--- src/rtl/load_run_ctrl_pkg.sv ---
// Shared types and widths for the load/run controller.
// Holds the controller state enum and the address, data and counter widths.
package load_run_ctrl_pkg;

    localparam int ADDR_W = 8;
    localparam int DATA_W = 8;
    localparam int CNT_W  = 16;

    typedef enum logic [2:0] {
        ST_IDLE,
        ST_LOAD,
        ST_LAUNCH,
        ST_RUN,
        ST_DONE
    } state_e;

endpackage

--- src/rtl/load_run_ctrl_sat_counter.sv ---
// sat_counter: up-counter with synchronous clear that sticks at all-ones.
// Ports: clk, rst (async high), clear, enable, count[W-1:0].
module sat_counter #(
    parameter int W = 16
) (
    input  logic         clk,
    input  logic         rst,
    input  logic         clear,
    input  logic         enable,
    output logic [W-1:0] count
);

    logic [W-1:0] count_q;
    logic [W-1:0] count_d;

    always_comb begin
        count_d = count_q;
        if (clear) begin
            count_d = '0;
        end else if (enable && (count_q != '1)) begin
            count_d = count_q + W'(1);
        end
    end

    always_ff @(posedge clk or posedge rst) begin
        if (rst) begin
            count_q <= '0;
        end else begin
            count_q <= count_d;
        end
    end

    assign count = count_q;

endmodule

--- src/rtl/load_run_ctrl.sv ---
// Loads a byte stream into the core's data RAM, then launches and times a run.
// Ports: CLK, start (async reset), ld_* loader stream, go/halt, cpu_start,
// mem_* RAM write port, busy/done/timeout/load_ovf flags, cycle_count.
module load_run_ctrl
    import load_run_ctrl_pkg::*;
#(
    parameter int                LAUNCH_CYC = 2,
    parameter logic [CNT_W-1:0]  TIMEOUT    = 16'd4096
) (
    input  logic              CLK,
    input  logic              start,
    input  logic              ld_valid,
    input  logic [DATA_W-1:0] ld_data,
    input  logic              ld_last,
    output logic              ld_ready,
    input  logic              go,
    input  logic              halt,
    output logic              cpu_start,
    output logic              mem_we,
    output logic [ADDR_W-1:0] mem_addr,
    output logic [DATA_W-1:0] mem_wdata,
    output logic              busy,
    output logic              done,
    output logic              timeout,
    output logic              load_ovf,
    output logic [CNT_W-1:0]  cycle_count
);

    localparam int LW = (LAUNCH_CYC > 1) ? $clog2(LAUNCH_CYC) : 1;
    localparam logic [LW-1:0] LCNT_LAST = LW'(LAUNCH_CYC - 1);

    state_e            state_q, state_d;
    logic [ADDR_W-1:0] ptr_q, ptr_d;
    logic [LW-1:0]     lcnt_q, lcnt_d;
    logic              cpu_start_q, cpu_start_d;
    logic              busy_q, busy_d;
    logic              done_q, done_d;
    logic              timeout_q, timeout_d;
    logic              load_ovf_q, load_ovf_d;
    logic              cnt_clear, cnt_en;
    logic              launch;
    logic              hs;
    logic              to_hit;

    assign ld_ready  = (state_q == ST_IDLE) || (state_q == ST_LOAD);
    assign hs        = ld_valid && ld_ready;
    assign mem_we    = hs;
    assign mem_addr  = ptr_q;
    assign mem_wdata = ld_data;
    assign to_hit    = (TIMEOUT != '0) && (cycle_count == TIMEOUT);

    always_comb begin
        state_d     = state_q;
        ptr_d       = ptr_q;
        lcnt_d      = lcnt_q;
        cpu_start_d = cpu_start_q;
        busy_d      = busy_q;
        done_d      = done_q;
        timeout_d   = timeout_q;
        load_ovf_d  = load_ovf_q;
        cnt_clear   = 1'b0;
        cnt_en      = 1'b0;
        launch      = 1'b0;

        // Shared byte-accept path for IDLE and LOAD; a load beats go.
        if (hs) begin
            ptr_d = ptr_q + ADDR_W'(1);
            if ((ptr_q == '1) && !ld_last) begin
                load_ovf_d = 1'b1;
            end
            if (ld_last) begin
                ptr_d   = '0;
                state_d = ST_IDLE;
            end else begin
                state_d = ST_LOAD;
            end
        end

        unique case (state_q)
            ST_IDLE: begin
                if (!hs && go) begin
                    launch = 1'b1;
                end
            end
            ST_LOAD: begin
            end
            ST_LAUNCH: begin
                if (lcnt_q == LCNT_LAST) begin
                    state_d     = ST_RUN;
                    cpu_start_d = 1'b0;
                end else begin
                    lcnt_d = lcnt_q + LW'(1);
                end
            end
            ST_RUN: begin
                if (halt) begin
                    state_d = ST_DONE;
                    done_d  = 1'b1;
                    busy_d  = 1'b0;
                end else if (to_hit) begin
                    state_d   = ST_DONE;
                    done_d    = 1'b1;
                    timeout_d = 1'b1;
                    busy_d    = 1'b0;
                end else begin
                    cnt_en = 1'b1;
                end
            end
            ST_DONE: begin
                if (go) begin
                    launch = 1'b1;
                end else if (ld_valid) begin
                    // Leave for the loader; the byte is not taken here.
                    state_d     = ST_IDLE;
                    cpu_start_d = 1'b1;
                    done_d      = 1'b0;
                end
            end
            default: begin
                state_d = ST_IDLE;
            end
        endcase

        if (launch) begin
            state_d     = ST_LAUNCH;
            lcnt_d      = '0;
            cpu_start_d = 1'b1;
            busy_d      = 1'b1;
            done_d      = 1'b0;
            timeout_d   = 1'b0;
            cnt_clear   = 1'b1;
        end
    end

    always_ff @(posedge CLK or posedge start) begin
        if (start) begin
            state_q     <= ST_IDLE;
            ptr_q       <= '0;
            lcnt_q      <= '0;
            cpu_start_q <= 1'b1;
            busy_q      <= 1'b0;
            done_q      <= 1'b0;
            timeout_q   <= 1'b0;
            load_ovf_q  <= 1'b0;
        end else begin
            state_q     <= state_d;
            ptr_q       <= ptr_d;
            lcnt_q      <= lcnt_d;
            cpu_start_q <= cpu_start_d;
            busy_q      <= busy_d;
            done_q      <= done_d;
            timeout_q   <= timeout_d;
            load_ovf_q  <= load_ovf_d;
        end
    end

    sat_counter #(
        .W (CNT_W)
    ) u_cycle_cnt (
        .clk    (CLK),
        .rst    (start),
        .clear  (cnt_clear),
        .enable (cnt_en),
        .count  (cycle_count)
    );

    assign cpu_start = cpu_start_q;
    assign busy      = busy_q;
    assign done      = done_q;
    assign timeout   = timeout_q;
    assign load_ovf  = load_ovf_q;

endmodule

--- config.mk ---
export PLATFORM = ihp-sg13g2
export DESIGN_NAME = load_run_ctrl
export DESIGN_NICKNAME = d
export VERILOG_FILES = /design/src/rtl/load_run_ctrl_pkg.sv /design/src/rtl/load_run_ctrl_sat_counter.sv /design/src/rtl/load_run_ctrl.sv
export SDC_FILE = /design/constraint.sdc
export NUM_CORES = 1
export LEC_CHECK = 0
export ABC_CLOCK_PERIOD_IN_PS = 1420
export BUFFER_PORTS_ARGS = -buffer_cell sg13g2_buf_4
export CORE_UTILIZATION = 45
export DETAILED_ROUTE_END_ITERATION = 8
export PLACE_DENSITY = 0.73
export SETUP_SLACK_MARGIN = 0.2
export SYNTH_ARGS = -nofsm -noshare
export SYNTH_HDL_FRONTEND = slang
export SYNTH_HIERARCHICAL = 1
export SYNTH_SLANG_ARGS = --single-unit
--- constraint.sdc ---
create_clock -name CLK -period 1.42 [get_ports CLK]
set_input_delay 0.142 -clock CLK [delete_from_list [all_inputs] [get_ports CLK]]
set_output_delay 0.142 -clock CLK [all_outputs]
set_load 0.1 [all_outputs]
--- ihp-sg13g2_excerpts/config.mk ---
# From ihp-sg13g2/config.mk (excerpt)
# The design's config.mk overrides what is set with ?=.
export DONT_USE_CELLS += \
sg13g2_lgcp_1 \
sg13g2_sighold \
sg13g2_slgcp_1 \
sg13g2_dfrbp_2
export CORE_MARGIN ?= 17.5
export PLACE_DENSITY ?= 0.65
export MIN_ROUTING_LAYER    ?= Metal2
export MAX_ROUTING_LAYER    ?= Metal5
--- ihp-sg13g2_excerpts/tech.lef ---
# From ihp-sg13g2/lef/sg13g2_tech.lef (excerpt)
LAYER Metal2
  TYPE ROUTING ;
  DIRECTION VERTICAL ;
  PITCH 0.48 ;
  WIDTH 0.20 ;
END Metal2
LAYER Metal3
  TYPE ROUTING ;
  DIRECTION HORIZONTAL ;
  PITCH 0.42 ;
  WIDTH 0.20 ;
END Metal3
LAYER Metal4
  TYPE ROUTING ;
  DIRECTION VERTICAL ;
  PITCH 0.48 ;
  WIDTH 0.20 ;
END Metal4
LAYER Metal5
  TYPE ROUTING ;
  DIRECTION HORIZONTAL ;
  PITCH 0.42 ;
  WIDTH 0.20 ;
END Metal5
# From ihp-sg13g2/lef/sg13g2_stdcell.lef (excerpt)
SITE CoreSite
  CLASS CORE ;
  SIZE 0.48 BY 3.78 ;
END CoreSite
--- ihp-sg13g2_excerpts/setRC.tcl ---
# From ihp-sg13g2/setRC.tcl (excerpt)
# kohm/um and pF/um, for estimates until the routed wires are extracted.
set_layer_rc -layer Metal2 -resistance 2.53519E-03 -capacitance 1.69121E-04
set_layer_rc -layer Metal3 -resistance 1.54329E-03 -capacitance 1.82832E-04
set_layer_rc -layer Metal4 -resistance 6.31424E-04 -capacitance 1.66454E-04
set_layer_rc -layer Metal5 -resistance 6.84051E-04 -capacitance 8.57431E-05
set_wire_rc -signal -resistance 2.07259E-03 -capacitance 1.73072E-04
set_wire_rc -clock -resistance 2.48603E-03 -capacitance 1.44812E-04
--- ihp-sg13g2_excerpts/cells.lib ---
/* Parts of the Liberty data used for synthesis and timing (excerpt, values as in the source). It
   holds, for a selection of cell families, the type with the most instances after synthesis of the
   first run. It also covers part of the worst setup path after layout of the first run. Some of
   that path's arcs have their delay table, with only the index points near the path's slews and
   loads. Where several tables fit an arc's edges, the slowest sets its delay; tables that set no
   delay on this path are left out. Further tables are examples, with their first few index points
   only. Other cells, attributes and tables are omitted. */
/* ihp-sg13g2/lib/sg13g2_stdcell_typ_1p20V_25C.lib */
library (sg13g2_stdcell_typ_1p20V_25C) {
  delay_model : table_lookup;
  capacitive_load_unit (1,pf);
  leakage_power_unit : "1pW";
  time_unit : "1ns";
  voltage_unit : "1V";
  nom_temperature : 25;
  nom_voltage : 1.2;
  operating_conditions (sg13g2_stdcell_typ_1p20V_25C) {
    process : 1;
    temperature : 25;
    voltage : 1.2;
  }
  lu_table_template (TIMING_DELAY_7x7ds1) {
    variable_1 : input_net_transition;
    variable_2 : total_output_net_capacitance;
  }
  power_lut_template (passive_POWER_7x1ds1) {
    variable_1 : input_transition_time;
  }
  cell (sg13g2_a21o_1) {
    area : 12.7008;
    pin (X) {
      direction : "output";
      function : "((A1*A2)+B1)";
      max_capacitance : 0.3;
      timing () {
        related_pin : "A1";
        timing_sense : positive_unate;
        timing_type : combinational;
        when : "!B1";
        cell_fall (TIMING_DELAY_7x7ds1) {
          index_1 ("0.0186, 0.0966, 0.174");
          index_2 ("0.001, 0.0234, 0.039");
          values ( \
            "0.0920313, 0.15567, 0.191379", \
            "0.121914, 0.18623, 0.222115", \
            "0.142003, 0.208081, 0.244239" \
          );
        }
      }
    }
    pin (A1) {
      direction : "input";
      capacitance : 0.00271758;
      rise_capacitance : 0.00270998;
      fall_capacitance : 0.00272519;
    }
    pin (A2) {
      direction : "input";
      capacitance : 0.00280734;
      rise_capacitance : 0.00285139;
      fall_capacitance : 0.00276328;
    }
    pin (B1) {
      direction : "input";
      capacitance : 0.00263163;
      rise_capacitance : 0.00269596;
      fall_capacitance : 0.00256731;
    }
  }
  cell (sg13g2_a21oi_1) {
    area : 9.072;
    cell_leakage_power : 114.477;
    pin (Y) {
      direction : "output";
      function : "!((A1*A2)+B1)";
      max_capacitance : 0.3;
    }
    pin (A1) {
      direction : "input";
      capacitance : 0.00301392;
      rise_capacitance : 0.00298592;
      fall_capacitance : 0.00304192;
    }
    pin (A2) {
      direction : "input";
      capacitance : 0.00304949;
      rise_capacitance : 0.00309582;
      fall_capacitance : 0.00300316;
    }
    pin (B1) {
      direction : "input";
      capacitance : 0.00287829;
      rise_capacitance : 0.0029488;
      fall_capacitance : 0.00280779;
    }
  }
  cell (sg13g2_buf_2) {
    area : 9.072;
    pin (X) {
      direction : "output";
      function : "A";
      max_capacitance : 0.6;
      timing () {
        related_pin : "A";
        timing_sense : positive_unate;
        timing_type : combinational;
        cell_fall (TIMING_DELAY_7x7ds1) {
          index_1 ("0.0966, 0.174");
          index_2 ("0.001, 0.0468");
          values ( \
            "0.0973287, 0.160149", \
            "0.121182, 0.185907" \
          );
        }
      }
    }
    pin (A) {
      direction : "input";
      capacitance : 0.00261926;
      rise_capacitance : 0.002663;
      fall_capacitance : 0.00257552;
    }
  }
  cell (sg13g2_dfrbpq_1) {
    area : 48.9888;
    cell_leakage_power : 510.516;
    pin (Q) {
      direction : "output";
      function : "IQ";
      max_capacitance : 0.3;
    }
    pin (CLK) {
      direction : "input";
      capacitance : 0.00276968;
      rise_capacitance : 0.00296935;
      fall_capacitance : 0.00253673;
      internal_power () {
        rise_power (passive_POWER_7x1ds1) {
          index_1 ("0.0186, 0.0966");
          values ( \
            "0.0110468, 0.0106605" \
          );
        }
      }
    }
    pin (D) {
      direction : "input";
      capacitance : 0.00141962;
      rise_capacitance : 0.00140953;
      fall_capacitance : 0.00142972;
    }
    pin (RESET_B) {
      direction : "input";
      capacitance : 0.00508666;
      rise_capacitance : 0.00509659;
      fall_capacitance : 0.00507838;
    }
    ff (IQ,IQN) {
      clear : "RESET_B'";
      clocked_on : "CLK";
      next_state : "D";
    }
  }
  cell (sg13g2_dfrbpq_2) {
    area : 50.8032;
    pin (Q) {
      direction : "output";
      function : "IQ";
      max_capacitance : 0.6;
      timing () {
        related_pin : "CLK";
        timing_sense : non_unate;
        timing_type : rising_edge;
        cell_fall (TIMING_DELAY_7x7ds1) {
          index_1 ("0.0186, 0.0966");
          index_2 ("0.001, 0.0468");
          values ( \
            "0.166796, 0.229169", \
            "0.204373, 0.266674" \
          );
        }
      }
    }
    pin (CLK) {
      direction : "input";
      capacitance : 0.00277906;
      rise_capacitance : 0.00297907;
      fall_capacitance : 0.00254571;
    }
    pin (D) {
      direction : "input";
      capacitance : 0.00142328;
      rise_capacitance : 0.00141333;
      fall_capacitance : 0.00143324;
    }
    pin (RESET_B) {
      direction : "input";
      capacitance : 0.00513072;
      rise_capacitance : 0.00514108;
      fall_capacitance : 0.00512209;
    }
    ff (IQ,IQN) {
      clear : "RESET_B'";
      clocked_on : "CLK";
      next_state : "D";
    }
  }
  cell (sg13g2_inv_1) {
    area : 5.4432;
    cell_leakage_power : 63.0032;
    pin (Y) {
      direction : "output";
      function : "!(A)";
      max_capacitance : 0.3;
    }
    pin (A) {
      direction : "input";
      capacitance : 0.00286745;
      rise_capacitance : 0.0029192;
      fall_capacitance : 0.00281571;
    }
  }
  cell (sg13g2_nand2_1) {
    area : 7.2576;
    cell_leakage_power : 81.2456;
    pin (Y) {
      direction : "output";
      function : "!(A*B)";
      max_capacitance : 0.3;
    }
    pin (A) {
      direction : "input";
      capacitance : 0.00288593;
      rise_capacitance : 0.00292764;
      fall_capacitance : 0.00284422;
    }
    pin (B) {
      direction : "input";
      capacitance : 0.00297812;
      rise_capacitance : 0.00309603;
      fall_capacitance : 0.0028602;
    }
  }
  cell (sg13g2_nor2_1) {
    area : 7.2576;
    cell_leakage_power : 82.9235;
    pin (Y) {
      direction : "output";
      function : "!(A+B)";
      max_capacitance : 0.3;
    }
    pin (A) {
      direction : "input";
      capacitance : 0.00304068;
      rise_capacitance : 0.00301218;
      fall_capacitance : 0.00306918;
    }
    pin (B) {
      direction : "input";
      capacitance : 0.00291906;
      rise_capacitance : 0.00299277;
      fall_capacitance : 0.00284534;
    }
  }
  cell (sg13g2_o21ai_1) {
    area : 9.072;
    pin (Y) {
      direction : "output";
      function : "!((A1+A2)*B1)";
      max_capacitance : 0.3;
      timing () {
        related_pin : "A2";
        timing_sense : negative_unate;
        timing_type : combinational;
        cell_rise (TIMING_DELAY_7x7ds1) {
          index_1 ("0.0186, 0.0966");
          index_2 ("0.001, 0.0234, 0.039");
          values ( \
            "0.0584838, 0.216364, 0.323736", \
            "0.0878974, 0.251992, 0.359716" \
          );
        }
      }
    }
    pin (A1) {
      direction : "input";
      capacitance : 0.00337155;
      rise_capacitance : 0.00346418;
      fall_capacitance : 0.00327892;
    }
    pin (A2) {
      direction : "input";
      capacitance : 0.0033406;
      rise_capacitance : 0.00352754;
      fall_capacitance : 0.00315366;
    }
    pin (B1) {
      direction : "input";
      capacitance : 0.00320963;
      rise_capacitance : 0.00329962;
      fall_capacitance : 0.00311964;
    }
  }
}
# Use of the excerpt's cells after synthesis of the first run
# lib_cell count area_um2
set synth_cells_by_type {}
lappend synth_cells_by_type {dfrbpq_1 33 1616.6}
lappend synth_cells_by_type {nor2_1 20 145.2}
lappend synth_cells_by_type {nand2_1 18 130.6}
lappend synth_cells_by_type {a21oi_1 17 154.2}
lappend synth_cells_by_type {inv_1 16 87.1}
lappend synth_cells_by_type {o21ai_1 14 127.0}
lappend synth_cells_by_type {a21o_1 2 25.4}
lappend synth_cells_by_type {buf_2 1 9.1}
lappend synth_cells_by_type {{types not in the excerpt (20)} 92 1001.4}
lappend synth_cells_by_type {{all cells} 213 3296.7}

# Slew, load and delay along the final worst setup path of the first run
# Loads are pin plus wire capacitance. Wire resistance can move a delay away from a plain table lookup.
dict set report layout_launch {
  path_type {reg-to-reg}
  launch_clk_at_ns 0.2177
}
# lib_cell arc edges input_wire_delay_ns input_slew_ns fanout load_cap_pF cell_delay_ns
set layout_arcs {}
lappend layout_arcs {dfrbpq_2 {CLK -> Q} {rise -> fall} 0.0000 0.0396 2 0.0071 0.1852}
lappend layout_arcs {nor2b_2 {B_N -> Y} {fall -> fall} 0.0000 0.0254 2 0.0073 0.0815}
lappend layout_arcs {and3_1 {A -> X} {fall -> fall} 0.0001 0.0289 2 0.0077 0.0820}
lappend layout_arcs {a21o_1 {A1 -> X} {fall -> fall} 0.0001 0.0352 2 0.0111 0.1270}
lappend layout_arcs {nor2_2 {B -> Y} {fall -> rise} 0.0001 0.0498 3 0.0161 0.0888}
lappend layout_arcs {nand4_1 {A -> Y} {rise -> fall} 0.0003 0.0901 1 0.0053 0.1168}
lappend layout_arcs {buf_2 {A -> X} {fall -> fall} 0.0000 0.1028 2 0.0151 0.1184}
lappend layout_arcs {buf_1 {A -> X} {fall -> fall} 0.0004 0.0372 2 0.0064 0.0739}
lappend layout_arcs {or4_2 {D -> X} {fall -> fall} 0.0000 0.0296 2 0.0108 0.2131}
lappend layout_arcs {o21ai_1 {A2 -> Y} {fall -> rise} 0.0001 0.0640 1 0.0058 0.1100}
lappend layout_arcs {a21oi_1 {A2 -> Y} {rise -> fall} 0.0001 0.0957 1 0.0038 0.0849}
dict set report layout_path_end {
  arrival_time_ns 1.5005
  required_time_ns 1.5200
  setup_slack_ns 0.0195
}

==> out/results.ini, run 1 <==
[clocking]
ctsRootBufferMaster = buf_4
cts_max_path_buffers = 2
cts_tree = done
path_clk_slew_ns = 0.04
h-tree-depth = 3
cts.sinks = 33
cts_made_buffers = 9
insertion_delay_ns = 0.22

[sta]
finalWorstPathRequiredPeriod_ns = 1.40
finalCritPeriodShare_pct = 98.6
slew_violations = 0
rsz0062_at_grt = yes
max_freq_mhz = 714
tightest_slew_ns = 0.343
finalHoldViolCount = 0
setup_viol = 0
fanout_violations = 0
setup-tns-final_ns = 0
worst_clock_skew_ns = 0.00747
max_slew_margin_pct = 86.3

[global_routing]
grt_pass1_vias = 1786
grt_max_degree = 9
grt_first_pass_wirelength_um = 10800
antenna_found_initial = 0
grt_usage_pct = 6.74
gr-total-overflow = 0

[yosys]
synth_comb_area_leader = simple AND/OR/NAND/NOR gates
synth_area_leaders = dfrbpq_1, a21oi_1, nor2_1, nor3_1, nand3_1
syn_area_um2 = 3300
synth.distinct_cells = 28
synth-compound-area-share_pct = 10.7
synth.avg_cell_area_um2 = 15.5
yosys.area_share.simple_pct = 31.9
yosysWarnings = 4
synth_mux_area_share_pct = 2.81
synth_fp_nets = 227
synth_common_cells = dfrbpq_1, nor2_1, nand2_1, a21oi_1
seq_area_frac_synth_pct = 49.0
synth_seq_cells = 33
synth-main-ff-cell = dfrbpq_1
yosysMostFrequentCell = dfrbpq_1
synth_xor_area_share_pct = 0
synthCells = 213
synth_top_cell_area_share_pct = 49.0
yosysTopAreaCell = dfrbpq_1

[setup_path]
cp_max_fo = 3
critical_path_required_ns = 1.52
cp-end-kind = register
arrival_ns = 1.50
crit_path_start_kind = register
worstSetupPathType = reg2reg

[routing]
ant_nets = 0
wl_per_cell_um = 22.7
wl_metal2_um = 3540
metal3WireLength_um = 3110
vias = 1808
top_layer = Metal4
wl_metal4_um = 189
routed_via_density = 6.01
drc_errors = 0
drtPass1Iterations = 4
initialDrtViolationCount = 91
wl_um = 6850

[finish]
stdcell_count = 301
finish.net_count = 310
synthToLayoutAreaGrowth_pct = 34.6
layout-drive-gt1-share_pct = 32.2
antenna_cells = 0
final_util_pct = 62.8

[placed_design]
gp_congestion = 0.512
dp_hpwl_um = 5050
port_buffers = 36
place_inst = 272

[die]
row_count = 22
io_pins = 53
coreArea_um2 = 7070
die_x_um = 121
initial_core_util_pct = 46.7
die_y_um = 121
taps = 0
design.die.area_um2 = 14500

[power]
power_density_nw_per_um2 = 748
p_leak_nw = 193
peakVddDrop_mv = 5.50
total_power_mw = 3.32

[run_status]
status = completed

[run]
drv_cap = 0

[min_path]
hp-class = in2async

[cell type report]
type,instances,area (um2)
sequential,33,1650
inverter,16,87.1
fill,368,2630
multi-input combinational,151,1590
clock inverter,7,38.1
timing repair buffer,85,936
clock buffer,9,131
[layer usage]
metal	vias up	global-route usage [%]
Metal3	39	10.0
Metal5	-	0
Metal1	948	-
Metal4	0	0
Metal2	821	17.8
[stage by stage]
stage	hold WS, ns	cell area, um2	setup slack (ns)
floorplan	0.274	3420	-0.185
global placement	0.278	4100	0.0384
detailed placement	0.283	4100	-0.00594
CTS	0.137	4340	0.0921
global route	0.123	4440	-0.0610
finish	0.146	4440	0.0195
[cells by family (layout without fill, tap and decap cells)]
kind of cell / count (synthesis) / after routing
buffers and inverters: 29 / 117
AOI/OAI and AO/OA: 37 / 37
DFF: 33 / 33
muxes: 5 / 5
and+or+nand+nor: 109 / 109
[final timing paths]
path	from	end	slack, ns	depth (start not counted)
setup / recovery	u_cycle_cnt/count[12]	u_cycle_cnt/count[13]	0.02	10
hold / removal	start	mem_addr[1]	0.15	2
setup reg to reg	u_cycle_cnt/count[12]	u_cycle_cnt/count[13]	0.02	10
hold reg to reg	done	done	0.29	2
max in group asynchronous	start	mem_addr[7]	0.97	3
min in group CLK	halt	state_q[0]	0.15	4
[sequential cells by signal (all words and copies together), names as in the netlist]
name               cells
load_ovf               1
cpu_start              1
lcnt_q                 1
mem_addr               8
busy                   1
u_cycle_cnt/count     16
state_q                3
timeout                1
done                   1
[what timing repair did]
action	in CTS	in global routing
endpoints found under the hold margin	0	0
setup buffers	8	5
resized for setup	2	10
hold buffers	0	0
endpoints found under the setup margin	16	18
pin swaps	5	5
[worst max-delay path, cell delays in order, from the launching register on]
cell and delay, ns:
dfrbpq_2 0.19, nor2b_2 0.08, and3_1 0.08, a21o_1 0.13, nor2_2 0.09, nand4_1 0.12
buf_2 0.12, buf_1 0.07, or4_2 0.21, o21ai_1 0.11, a21oi_1 0.08
[layout by cell type (no fill, tap or decap), types with 3 or more instances in the layout]
cell	n
nand4_1	6
nor2_2	3
nor4_2	5
buf_2	6
nand3b_1	4
nor3_2	5
and4_1	3
a21oi_1	15
or4_1	4
and3_1	3
mux2_1	4
nor2b_1	6
nor3_1	11
nor2_1	17
buf_1	39
dfrbpq_1	13
nand3_1	15
inv_1	23
dfrbpq_2	20
nand2_1	17
buf_4	47
a22oi_1	3
o21ai_1	14
[report_power, final]
group	internal [mW]	switching [mW]	total, mW
Combinational	0.348	0.852	1.20
Clock	0.247	0.240	0.487
Sequential	1.53	0.105	1.63
Power figures use the tool's default switching activity.
==> inputs of run 2 (changes only) <==
--- a/config.mk
+++ b/config.mk
@@ -7,9 +7,12 @@
 export LEC_CHECK = 0
 export ABC_CLOCK_PERIOD_IN_PS = 1420
 export BUFFER_PORTS_ARGS = -buffer_cell sg13g2_buf_4
-export CORE_UTILIZATION = 45
+export CELL_PAD_IN_SITES_DETAIL_PLACEMENT = 1
+export CELL_PAD_IN_SITES_GLOBAL_PLACEMENT = 2
+export CORE_ASPECT_RATIO = 1.4
+export CORE_UTILIZATION = 30
 export DETAILED_ROUTE_END_ITERATION = 8
-export PLACE_DENSITY = 0.73
+export PLACE_DENSITY_LB_ADDON = 0.1
 export SETUP_SLACK_MARGIN = 0.2
 export SYNTH_ARGS = -nofsm -noshare
 export SYNTH_HDL_FRONTEND = slang
==> run 2 against run 1 <==
  * The flow now finishes with violations (negative setup slack)
  * Register-to-register slack got worse by 0.13 ns
  * Design area grew 6.7%
  * Power up 2.5%
  * Critical path depth unchanged
  * Die area up 35%
  * First-iteration DRC count grew 21%
  * Maximum frequency fell by 8.4%
==> out/results.ini, run 2 (synthesis gave the netlist of run 1 again) <==
[finish]
fillerInstances = 771
multiInputGateArea_um2 = 1650
seqCellArea_um2 = 1650
stdcell_count = 327
antenna_cells = 0
mostFrequentLayoutCell = buf_1
layout-drive-gt1-share_pct = 36.4
largest_register_ffs = 16
finish.net_count = 336
synthToLayoutAreaGrowth_pct = 43.5
final_cell_mix = buf_1, buf_4, inv_1, dfrbpq_2, nand2_1

[setup_path]
arrival_ns = 1.64
cp_max_fo = 3
crit_path_start_kind = register
worstSetupPathType = reg2reg
critical_path_required_ns = 1.53
cp-end-kind = register

[sta]
slew_violations = 0
rsz0062_at_grt = yes
finalWorstSetupSlack_ns = -0.109
worst_clock_skew_ns = 0.00447
setup_viol = 8
finalWorstPathRequiredPeriod_ns = 1.53
finalCritPeriodShare_pct = 108
setup-tns-final_ns = -0.545
finalHoldViolCount = 0
max_slew_margin_pct = 90.1
tightest_slew_ns = 0.249
holdWs_ns = 0.149
fanout_violations = 0
max_freq_mhz = 654

[run_status]
status = complete, but fails checks
violations = negative setup slack

[power]
power_density_nw_per_um2 = 719
p_leak_nw = 368
peakVddDrop_mv = 3.38

[clocking]
ctsRootBufferMaster = buf_4
hold_buffers = 0
insertion_delay_ns = 0.22
cts_made_buffers = 9
cts_max_path_buffers = 2
path_clk_slew_ns = 0.04
cts.sinks = 33
cts_tree = done
h-tree-depth = 3

[placed_design]
port_buffers = 36
gp_congestion = 0.491
dp_hpwl_um = 6360
place_inst = 281

[die]
taps = 0
initial_core_util_pct = 30.9
design.die.area_um2 = 19700
io_pins = 53
die_x_um = 124
coreArea_um2 = 10700
row_count = 32
die_y_um = 159

[run]
drv_cap = 0

[global_routing]
antenna_found_initial = 0
gr-total-overflow = 0
grt_first_pass_wirelength_um = 12900
grt_max_degree = 9
grt_usage_pct = 5.96
grt_pass1_vias = 1976

[routing]
drc_errors = 0
wl_um = 8480
routed_via_density = 5.87
ant_nets = 0
drtPass1Iterations = 4
wl_per_cell_um = 25.9
vias = 1918
initialDrtViolationCount = 110

[min_path]
hp-class = in2reg

[run 2: cell count changes in the layout (fill, tap and decap cells not counted), sizes merged]
cell | previous run | this run
buf | 94 | 120
[run 2: repair_timing]
| item | 4_1_cts | 5_1_grt |
|---|---|---|
| gates cloned | 0 | 0 |
| endpoints found under the hold margin | 0 | 0 |
| resized for setup | 8 | 27 |
| setup buffers | 16 | 14 |
| endpoints found under the setup margin | 16 | 20 |
| pin swaps | 8 | 16 |
[run 2: final timing paths]
path / start / to / slack [ns] / depth (start not counted)
max in group asynchronous: start / cpu_start / 0.88 / 3
max reg2reg: u_cycle_cnt/count[12] / u_cycle_cnt/count[11] / -0.11 / 10
min in group asynchronous: start / mem_addr[1] / 0.24 / 2
min reg2reg: load_ovf / load_ovf / 0.28 / 2
max: u_cycle_cnt/count[12] / u_cycle_cnt/count[11] / -0.11 / 10
min: halt / state_q[0] / 0.15 / 4
[run 2: routing by layer]
metal | vias to the layer above | track usage, % | wire (um)
Metal5 | - | 0 | 0
Metal4 | 0 | 0 | 125
Metal3 | 26 | 8.18 | 3300
Metal2 | 898 | 16.8 | 5050
Metal1 | 994 | - | -
[run 2: final cells by class]
cell class | count | area share, %
clock inverters | 7 | 0.805
clock buffers | 9 | 2.76
inverters | 16 | 1.84
flip-flops and latches | 33 | 34.9
multi-input cells | 151 | 34.8
repair buffers | 111 | 24.8
[run 2: stage by stage]
stage          util, %  total power, mW  setup slack (ns)  instance area (um2)
2_1_floorplan        -             2.53            -0.185                 3420
3_3_place_gp      39.0             2.87          -0.00877                 4170
3_5_place_dp      39.0             2.87           -0.0211                 4170
4_1_cts           42.2             3.38          -0.00522                 4510
5_1_grt           44.3             3.56            -0.168                 4730
6_report          44.3             3.40            -0.109                 4730
[run 2: critical path: stages (launching register included)]
cell and delay [ns]:
dfrbpq_2 0.19, nor2b_2 0.08, and3_1 0.10, a21o_1 0.15, nor2_2 0.09, nand4_1 0.23, buf_2 0.14, buf_2 0.08
nor3_2 0.14, and4_1 0.18, nor3_2 0.04
[run 2: power by group]
group / switching, mW / internal [mW]
clock: 0.239 / 0.247
combinational: 0.894 / 0.383
sequential: 0.111 / 1.53
==> inputs of run 3 (changes only) <==
--- a/config.mk
+++ b/config.mk
@@ -18,3 +18,4 @@
 export SYNTH_HDL_FRONTEND = slang
 export SYNTH_HIERARCHICAL = 1
 export SYNTH_SLANG_ARGS = --single-unit
+export TNS_END_PERCENT = 30
==> run 3 against run 2 <==
  * The flow now finishes without violations
  * Design area shrank 3.2%
  * Die area is the same
  * Via count shrank 6.0%
  * Power shrank 1.3%
  * Worst hold slack gained 0.00068 ns
  * Critical endpoint is now u_cycle_cnt/count[9]
  * Largest cell class unchanged
==> out/results.ini, run 3 (synthesis gave the netlist of run 1 again) <==
[finish]
largest_register_ffs = 16
layout-drive-gt1-share_pct = 33.0
finish.net_count = 321
fillerInstances = 776
mostFrequentLayoutCell = buf_4
antenna_cells = 0
final_cell_mix = buf_4, buf_1, inv_1, nand2_1, dfrbpq_1
synthToLayoutAreaGrowth_pct = 38.9
final_util_pct = 42.9

[power]
peakVddDrop_mv = 3.31
power_density_nw_per_um2 = 733
total_power_mw = 3.36
p_leak_nw = 377

[run_status]
status = completed

[routing]
routed_via_density = 5.78
vias = 1802
initialDrtViolationCount = 71
drc_errors = 0
wl_um = 7810
wl_per_cell_um = 25.0
drtPass1Iterations = 4
ant_nets = 0

[global_routing]
grt_usage_pct = 5.70
grt_max_degree = 9
antenna_found_initial = 0
grt_pass1_vias = 1896
grt_first_pass_wirelength_um = 12400
gr-total-overflow = 0

[clocking]
cts_tree = done
cts.sinks = 33
insertion_delay_ns = 0.22
h-tree-depth = 3
ctsRootBufferMaster = buf_4
cts_made_buffers = 9
cts_max_path_buffers = 2
path_clk_slew_ns = 0.04

[sta]
finalWorstSetupSlack_ns = 0.0338
tightest_slew_ns = 0.249
holdWs_ns = 0.150
finalCritPeriodShare_pct = 97.6
setup_viol = 0
finalWorstPathRequiredPeriod_ns = 1.39
worst_clock_skew_ns = 0.00182
rsz0062_at_grt = yes
slew_violations = 0
max_freq_mhz = 721
max_slew_margin_pct = 90.1
fanout_violations = 0
finalHoldViolCount = 0

[die]
coreArea_um2 = 10700
design.die.area_um2 = 19700
taps = 0
die_x_um = 124
initial_core_util_pct = 30.9
row_count = 32
io_pins = 53
die_y_um = 159

[min_path]
hp-class = in2reg
holdPathStages = 4

[placed_design]
dp_hpwl_um = 5960
gp_congestion = 0.496
port_buffers = 36
pre_cts_ws_ns = -0.0239

[setup_path]
worstRegToRegCells = 9
cp-end-kind = register
critical_path_required_ns = 1.53
crit_path_start_kind = register
cp_max_fo = 4
rrSetupSlack_ns = 0.03
arrival_ns = 1.50
worstSetupPathType = reg2reg

[run]
drv_cap = 0

[run 3: worst paths after layout]
path / end / from
max reg2reg: u_cycle_cnt/count[9] / u_cycle_cnt/count[13]
min: state_q[2] / go
max: u_cycle_cnt/count[9] / u_cycle_cnt/count[13]
max in group asynchronous: cpu_start / start
min in group asynchronous: u_cycle_cnt/count[9] / start
min reg2reg: load_ovf / load_ovf
[run 3: timing repair]
action | 4_1_cts | 5_1_grt
hold endpoints to repair | 0 | 0
setup buffers | 18 | 3
hold buffers | 0 | 0
pin swaps | 5 | 29
cloned | 0 | 0
setup endpoints to repair | 16 | 19
resized for setup | 0 | 31
[run 3: area by class of cell]
cell class                 count  area [um2]  area share [%]
sequential                    33        1650            35.9
multi-input combinational    151        1620            35.4
timing repair buffer          96        1060            23.1
clock buffer                   9         131            2.85
inverter                      16        87.1            1.90
clock inverter                 7        38.1           0.832
[run 3: critical path, stage by stage (launching register included)]
cell and delay, ns:
dfrbpq_2 0.21, nor4_2 0.05, and2_1 0.09, a21o_1 0.13
nor2_2 0.08, and3_1 0.18, nand3_1 0.12, buf_4 0.12
nor3_2 0.11, mux2_1 0.17
[run 3: layer usage]
metal | wire [um] | vias to the layer above | GRT usage (%)
Metal3 | 2850 | 12 | 7.27
Metal4 | 36 | 0 | 0
Metal1 | - | 965 | -
Metal2 | 4920 | 825 | 16.8
Metal5 | 0 | - | 0
[run 3: through the flow]
stage                     cells  area [um2]  setup TNS (ns)
after floorplan             213        3370           -1.08
after global placement      275        4100               0
after detailed placement    275        4100         -0.0239
after CTS                   309        4410               0
after global routing        312        4580          -0.165
final                       312        4580               0
[run 3: power breakdown]
group | total, mW | internal [mW] | switching, mW
Clock | 0.476 | 0.246 | 0.229
Sequential | 1.62 | 1.52 | 0.0995
Combinational | 1.26 | 0.376 | 0.887
